### src/rtl/tdm_slot_mux.sv
// TDM slot multiplexer: divides each frame of the free-running down-counter into NUM_CH slots and
// forwards the granted channel's beats onto one output. Define TDM_FRAME_CHECK_EN to enable counter-sequence checking.
module tdm_slot_mux #(
    parameter int  FRAME_COUNT = 255,
    parameter int  NUM_CH      = 4,
    parameter int  GUARD       = 2,
    parameter int  DW          = 8,
    localparam int SLOT_LEN    = (FRAME_COUNT + 1) / NUM_CH,
    localparam int CW          = $clog2(FRAME_COUNT) + 1,
    localparam int CHW         = (NUM_CH > 1) ? $clog2(NUM_CH) : 1
) (
    input  logic                 clk,
    input  logic                 rst,
    input  logic [CW-1:0]        cnt_in,
    input  logic [NUM_CH-1:0]    s_valid,
    input  logic [NUM_CH*DW-1:0] s_data,
    output logic [NUM_CH-1:0]    s_ready,
    output logic                 m_valid,
    output logic [DW-1:0]        m_data,
    output logic [CHW-1:0]       m_chan,
    output logic                 m_sos,
    output logic                 m_sof,
    output logic                 sync_err
);

    localparam int PW       = (SLOT_LEN > 1) ? $clog2(SLOT_LEN) : 1;
    localparam int OPEN_LEN = SLOT_LEN - GUARD;

    if ((FRAME_COUNT + 1) % NUM_CH != 0) begin : g_bad_num_ch
        $error("tdm_slot_mux: FRAME_COUNT+1 must be a multiple of NUM_CH");
    end
    if (GUARD < 0 || GUARD >= SLOT_LEN) begin : g_bad_guard
        $error("tdm_slot_mux: GUARD must satisfy 0 <= GUARD < SLOT_LEN");
    end

    typedef enum logic {UNSYNC = 1'b0, SYNC = 1'b1} state_t;

    state_t          state;
    logic [CHW-1:0]  slot;
    logic [PW-1:0]   pos;
    logic            at_top;
    logic            seq_bad;
    logic            active;
    logic            open;
    logic            transfer;
    logic [CHW-1:0]  cur_slot;
    logic [PW-1:0]   cur_pos;
    logic [CHW-1:0]  next_slot;
    logic [PW-1:0]   next_pos;
    logic [DW-1:0]   sel_data;

`ifdef TDM_FRAME_CHECK_EN
    logic [CW-1:0]   prev_cnt;
    logic [CW-1:0]   exp_cnt;
`endif

    // Slot position for this cycle, grant window, and the successor position.
    always_comb begin
        at_top = (cnt_in == CW'(FRAME_COUNT));
`ifdef TDM_FRAME_CHECK_EN
        exp_cnt = (prev_cnt == '0) ? CW'(FRAME_COUNT) : (prev_cnt - CW'(1));
        seq_bad = (state == SYNC) && (cnt_in != exp_cnt);
`else
        seq_bad = 1'b0;
`endif
        active   = (state == SYNC) && !seq_bad;
        // The counter top value always marks slot 0, position 0 (resync point).
        cur_slot = at_top ? '0 : slot;
        cur_pos  = at_top ? '0 : pos;
        open     = active && (int'(cur_pos) < OPEN_LEN);
        s_ready  = open ? (NUM_CH'(1) << cur_slot) : '0;
        transfer = open && s_valid[cur_slot];
        sel_data = s_data[cur_slot*DW +: DW];
        if (cur_pos == PW'(SLOT_LEN - 1)) begin
            next_pos  = '0;
            next_slot = (cur_slot == CHW'(NUM_CH - 1)) ? '0 : (cur_slot + CHW'(1));
        end else begin
            next_pos  = cur_pos + PW'(1);
            next_slot = cur_slot;
        end
    end

    // Sync FSM, slot/position tracking and registered output stage.
    always_ff @(posedge clk) begin
        if (rst) begin
            state    <= UNSYNC;
            slot     <= '0;
            pos      <= '0;
            m_valid  <= 1'b0;
            m_data   <= '0;
            m_chan   <= '0;
            m_sos    <= 1'b0;
            m_sof    <= 1'b0;
            sync_err <= 1'b0;
        end else begin
            case (state)
                UNSYNC: begin
                    if (at_top) begin
                        state <= SYNC;
                        slot  <= next_slot;
                        pos   <= next_pos;
                    end
                end
                SYNC: begin
                    if (seq_bad) begin
                        state <= UNSYNC;
                    end else begin
                        slot <= next_slot;
                        pos  <= next_pos;
                    end
                end
                default: state <= UNSYNC;
            endcase
            m_valid  <= transfer;
            if (transfer) begin
                m_data <= sel_data;
                m_chan <= cur_slot;
            end
            m_sos    <= active && (cur_pos == '0);
            m_sof    <= active && (cur_pos == '0) && (cur_slot == '0);
            sync_err <= seq_bad;
        end
    end

`ifdef TDM_FRAME_CHECK_EN
    // Previous counter value for the sequence check.
    always_ff @(posedge clk) begin
        if (rst) begin
            prev_cnt <= '0;
        end else begin
            prev_cnt <= cnt_in;
        end
    end
`endif

endmodule

### config.mk
export PLATFORM = asap7
export DESIGN_NAME = tdm_slot_mux
export DESIGN_NICKNAME = d
export VERILOG_FILES = /design/src/rtl/tdm_slot_mux.sv
export SDC_FILE = /design/constraint.sdc
export NUM_CORES = 1
export LEC_CHECK = 0
export ABC_AREA = 1
export BUFFER_PORTS_ARGS = -buffer_cell BUFx4_ASAP7_75t_R
export CAP_MARGIN = 20
export CORE_MARGIN = 1
export CORE_UTILIZATION = 52
export CORNER = BC
export DETAILED_ROUTE_END_ITERATION = 10
export PLACE_DENSITY_LB_ADDON = 0.12
export SKIP_LAST_GASP = 1
export SLEW_MARGIN = 20
export SYNTH_ARGS = -nofsm -noshare
export SYNTH_HDL_FRONTEND = slang
export SYNTH_SLANG_ARGS = --single-unit
### constraint.sdc
# times in ps, capacitances in fF
create_clock -name clk -period 210 [get_ports clk]
set_clock_uncertainty 5 [all_clocks]
set_input_delay 10.5 -clock clk [delete_from_list [all_inputs] [get_ports clk]]
set_output_delay 10.5 -clock clk [all_outputs]
set_load 10 [all_outputs]
==> results.json, run 1 <==
{
  "die_w_microns": 8.87,
  "path_buf_inv": 4,
  "yosys_register_bits": 22,
  "arrival_ps": 189,
  "ios": 65,
  "ant_nets": 0,
  "total_power_uw": 299,
  "yosysTopAreaCell": "DFFHQNx1",
  "finalCoreUtilization": 0.740,
  "syn_area_per_cell_sq_um": 0.107,
  "cap_violations": 0,
  "grt_pass1_vias": 1932,
  "fin_hold_ws_ps": 3.12,
  "cts_buffer_depth": 2,
  "routabilityCongestion": 0.503,
  "syn_area_sq_um": 24.5,
  "cts-buffers-inserted": 3,
  "via_per_inst": 5.63,
  "status": "completed",
  "fin_tns_setup_ps": 0,
  "path_class": "flop to output pin",
  "grt-ovfl-total": 0,
  "yosys_warnings": 1,
  "grt_start_max_net_pins": 19,
  "syn_nets": 276,
  "cellPowerDensity_mw_per_mm2": 8800,
  "num_antenna_cells": 0,
  "synthTopCellsByCount": "INVx1 (44), NOR2x1 (41), OAI21x1 (33)",
  "startpoint_type": "flop",
  "setup_viol": 0,
  "fin_crit_sh": 0.976,
  "cts_tree": "done",
  "cp_slowest_cell": "DFFHQNx1",
  "synthCells": 229,
  "final_layout_size_suffix_gt1_frac": 0.338,
  "path_cells": "INVx1, AND4x1, INVx1, OAI21x1, INVx2, AND3x1, BUFx4",
  "dp_hpwl_microns": 399,
  "slowest_delay_ps": 43,
  "start_util": 0.534,
  "worst-endpoint-required_ps": 195,
  "irDropWorstVdd_uv": 2720,
  "worst_path_most_repeated_cell": "INVx1",
  "power_leakage_uw": 0.0224,
  "cp-end-kind": "output pin",
  "rsz0062_at_grt": "yes",
  "synth_cell_types": 20,
  "drc": 0,
  "wl_per_cell_microns": 1.31,
  "root_buffer": "BUFx2",
  "core_area_sq_um": 45.9,
  "yosysSeqAreaShare": 0.262,
  "clk_latency_ps": 36,
  "period_needed_ps": 205,
  "dp_slack_ps": 7.13,
  "drt_first_pass_iters": 2,
  "max_freq_mhz": 4880,
  "synth_area_leaders": "DFFHQNx1 (26%), OAI21x1 (16%), NOR2x1 (15%)",
  "grt.total_usage": 0.0756,
  "grt_pass1_wl_microns": 776,
  "synthArstFlopShare": 0,
  "netlist.area_leader.share": 0.262,
  "clock-sinks": 22,
  "crit_family": "buffers and inverters",
  "worst_slew_pin_slew_ps": 61.0,
  "report.final.slew_viol_count": 0,
  "drt_wl_total_microns": 469,
  "nFillCells": 267,
  "layout_setup_ws_ps": 5.11,
  "syn_to_final_growth_pct": 38.7,
  "drt-initial-drc-count": 30,
  "clk_pin_slew_ps": 29,
  "slew_headroom": 0.809,
  "dieArea_sq_um": 78.6,
  "hold_viol_final": 0,
  "htree_levels": 1,
  "synth_ff_type": "DFFHQNx1",
  "nets": 356,
  "rows": 25,
  "vias": 2016,
  "dieHeight_microns": 8.87,
  "yosys.cell_count.top_type": "INVx1",
  "path_max_fanout": 5,
  "min_path_type": "input pin to flop",
  "io_buffer_count": 63
}
cell usage in the layout (no fill, tap or decap), types with 8 or more instances in the layout:
| cell type | Yosys | final |
|---|---|---|
| NOR2x1 | 41 | 41 |
| AND2x2 | 8 | 8 |
| BUFx4 | 0 | 60 |
| AO21x1 | 14 | 14 |
| DFFHQNx1 | 22 | 22 |
| NAND2x1 | 24 | 24 |
| OAI21x1 | 33 | 33 |
| INVx1 | 44 | 42 |
| BUFx3 | 2 | 17 |
| AOI21x1 | 15 | 15 |
repair_timing:
action	CTS	global route
endpoints found under the setup margin	4	4
hold buffers	2	1
endpoints found under the hold margin	5	1
resized for setup	7	1
pin swaps	2	0
setup buffers	5	2
flip-flops by register name (all words and copies together) (netlist names):
signal and count:
m_data 8, active 1, m_sos 1, slot 2, m_valid 1, pos 6
m_sof 1, m_chan 2
path summary, 6_finish.rpt:
check              from    endpoint  slack, ps  cells after the start
max              pos[2]  s_ready[3]          5                      7
min          s_data[15]   m_data[7]          3                      5
max reg2reg     slot[0]   m_chan[0]         14                      8
min reg2reg   m_data[1]   m_data[1]         42                      3
cell type report:
| class | instances | area, sq um | area share |
|---|---|---|---|
| multi-input combinational | 152 | 15.4 | 0.452 |
| tap | 50 | 1.46 | 0.0429 |
| timing repair buffer | 85 | 8.41 | 0.247 |
| inverter | 44 | 1.97 | 0.0579 |
| tie | 1 | 0.0437 | 0.00129 |
| sequential | 22 | 6.42 | 0.189 |
| clock buffer | 4 | 0.335 | 0.00986 |
where the power goes:
group / internal (uW) / switching, uW
Sequential: 157 / 0.0911
Combinational: 37.5 / 24.2
Clock: 31.0 / 49.4
metal layers:
layer | global-route usage | part of all wire | wire length, microns
M2 | 0.159 | 0.37 | 174
M3 | 0.142 | 0.45 | 212
M4 | 0.0349 | 0.10 | 49
M5 | 0.0343 | 0.068 | 32
M6 | 0 | 0 | 0
M7 | 0 | 0 | 0
worst min-delay path, stage by stage:
cell and delay [ps]:
BUFx4 16, NOR2x1 8, OAI21x1 7, NOR2x1 8, NOR2x1 8
kinds of logic (layout without fill, tap and decap cells):
family,count (synthesis),after routing,share of synthesized area
AOI/OAI and AO/OA,64,64,0.287
other,1,1,0.00178
and+or+nand+nor,88,88,0.340
buffers and inverters,54,133,0.109
DFF,22,22,0.262
per-stage QoR:
stage               instances  instance area (sq um)
finish                    358                   34.0
global route              358                   34.0
CTS                       355                   33.7
detailed placement        344                   32.7
global placement          344                   32.7
floorplan                 229                   24.5
No activity file was read; power rests on OpenSTA's default activity.
==> run 2: changes to the inputs <==
==> constraint.sdc (replaced) <==
# times in ps, capacitances in fF
create_clock -name clk -period 210 [get_ports clk]
set_clock_uncertainty 5 [all_clocks]
set_input_delay 10.5 -clock clk [delete_from_list [all_inputs] [get_ports clk]]
set_output_delay 10.5 -clock clk [all_outputs]
set_load 5 [all_outputs]
==> results.json, run 2 (synthesis gave the netlist of run 1 again) <==
{
  "status": "completed",
  "max_freq_mhz": 4910,
  "path_cells": "INVx1, AND4x1, INVx2, OAI21x1, INVx2, AND2x2, BUFx4",
  "period_needed_ps": 204,
  "grt-ovfl-total": 0,
  "cts-buffers-inserted": 3,
  "p_sw_uw": 71.3,
  "mostFrequentLayoutCell": "BUFx4",
  "syn_to_final_growth_pct": 40.5,
  "irDropWorstVdd_uv": 2670,
  "fin_tns_setup_ps": 0,
  "num_antenna_cells": 0,
  "clk_pin_slew_ps": 27,
  "worst_path_most_repeated_cell": "INVx2",
  "reg_top3": "m_data (8), pos (6)",
  "htree_levels": 1,
  "clock-sinks": 22,
  "core_area_sq_um": 45.9,
  "cp_slowest_cell": "DFFHQNx1",
  "drc": 0,
  "reg2reg_to": "m_data[0]",
  "rows": 25,
  "grt.total_usage": 0.0763,
  "regMostFlops": "m_data",
  "dieArea_sq_um": 78.6,
  "fin_crit_sh": 0.970,
  "slew_headroom": 0.849,
  "hold_viol_final": 0,
  "worst_slew_pin_slew_ps": 48.2,
  "final_cell_mix": "BUFx4 (63), INVx1 (41), NOR2x1 (41)",
  "rr_worst_depth": 9,
  "dieHeight_microns": 8.87,
  "slowest_delay_ps": 43,
  "r2r_slack_ps": 8,
  "drt-initial-drc-count": 38,
  "nets": 361,
  "cap_violations": 0,
  "vias": 2000,
  "ios": 65,
  "startpoint_type": "flop",
  "cp-end-kind": "output pin",
  "cellPowerDensity_mw_per_mm2": 8610,
  "ant_nets": 0,
  "grt_pass1_vias": 1951,
  "power_leakage_uw": 0.0232,
  "worst-endpoint-required_ps": 195,
  "drt_wl_total_microns": 472,
  "cts_tree": "done",
  "clk_latency_ps": 35,
  "die_w_microns": 8.87,
  "whs_path_depth": 4,
  "intPower_uw": 225,
  "r2r_start": "slot[0]",
  "grt_pass1_wl_microns": 782,
  "root_buffer": "BUFx2",
  "start_util": 0.534,
  "min_to": "pos[5]",
  "io_buffer_count": 63,
  "wl_per_cell_microns": 1.30,
  "combPwrFrac": 0.203,
  "finalCoreUtilization": 0.750,
  "path_max_fanout": 6,
  "setup_viol": 0,
  "grt_start_max_net_pins": 20,
  "drt_first_pass_iters": 3,
  "dp_hpwl_microns": 390,
  "min_path_type": "input pin to flop",
  "clkPwrFrac": 0.267,
  "switching_share": 0.240,
  "cts_buffer_depth": 2,
  "via_per_inst": 5.51,
  "arrival_ps": 188,
  "rsz0062_at_grt": "yes",
  "nFillCells": 253,
  "largest_reg_flops": 8,
  "routabilityCongestion": 0.507,
  "report.final.slew_viol_count": 0,
  "final_layout_size_suffix_gt1_frac": 0.351,
  "hp-start": "rst",
  "pwr-share-seq": 0.530,
  "path_class": "flop to output pin"
}
[run 2: worst max-delay path, delay by kind of cell (launching register included)]
kind            cells  cell delay (ps)
compound gates      1               13
buf+inv             4               53
flops               1               43
simple gates        2               43
[run 2: how the worst max path moves through the flow]
stage | start | cells after the start | end
3_3_place_gp | cnt_in[6] | 10 | m_data[6]
6_report | pos[4] | 7 | s_ready[2]
4_1_cts | slot[0] | 5 | s_ready[3]
3_5_place_dp | cnt_in[6] | 10 | m_data[6]
5_1_grt | slot[0] | 9 | m_data[7]
2_1_floorplan | slot[0] | 7 | m_chan[0]
[run 2: routing by layer]
| metal | wire length, microns | GRT usage | vias up |
|---|---|---|---|
| M7 | 0 | 0 | - |
| M6 | 0 | 0 | 0 |
| M5 | 34 | 0.0354 | 0 |
| M4 | 55 | 0.0386 | 34 |
| M3 | 206 | 0.136 | 105 |
| M2 | 175 | 0.166 | 984 |
| M1 | - | - | 877 |
[run 2: power groups by stage]
stage | combinational [uW] | sequential (uW) | clock (uW)
after floorplan | 25.8 | 164 | 0
after global placement | 59.2 | 164 | 0
after detailed placement | 59.4 | 164 | 0
after CTS | 60.3 | 157 | 80.1
after global routing | 62.3 | 157 | 84.5
final | 60.0 | 157 | 79.3
[run 2: layout make-up]
cell class | count | area, sq um | area share
multi-input cells | 152 | 15.4 | 0.446
repair buffers | 90 | 8.82 | 0.256
well taps | 50 | 1.46 | 0.0424
clock buffers | 4 | 0.335 | 0.00974
flip-flops and latches | 22 | 6.42 | 0.186
inverters | 44 | 1.98 | 0.0576
tie cells | 1 | 0.0437 | 0.00127
[run 2: metrics by stage]
step / hold slack (ps) / total power [uW] / cells / worst slack [ps] / cell area [sq um]
2_1_floorplan: 18.8 / 189 / 229 / 5.40 / 24.5
3_3_place_gp: 22.0 / 223 / 343 / 10.7 / 32.7
3_5_place_dp: 22.3 / 223 / 343 / 9.07 / 32.7
4_1_cts: 0.0122 / 298 / 356 / 0.933 / 33.8
5_1_grt: 0.263 / 304 / 363 / -1.64 / 34.4
6_report: 0.586 / 296 / 363 / 6.21 / 34.4
[run 2: timing repair]
item,4_1_cts,5_1_grt
resized for setup,4,0
hold buffers,2,0
setup buffers,8,7
hold endpoints to repair,5,0
pin swaps,2,0
endpoints found under the setup margin,4,4
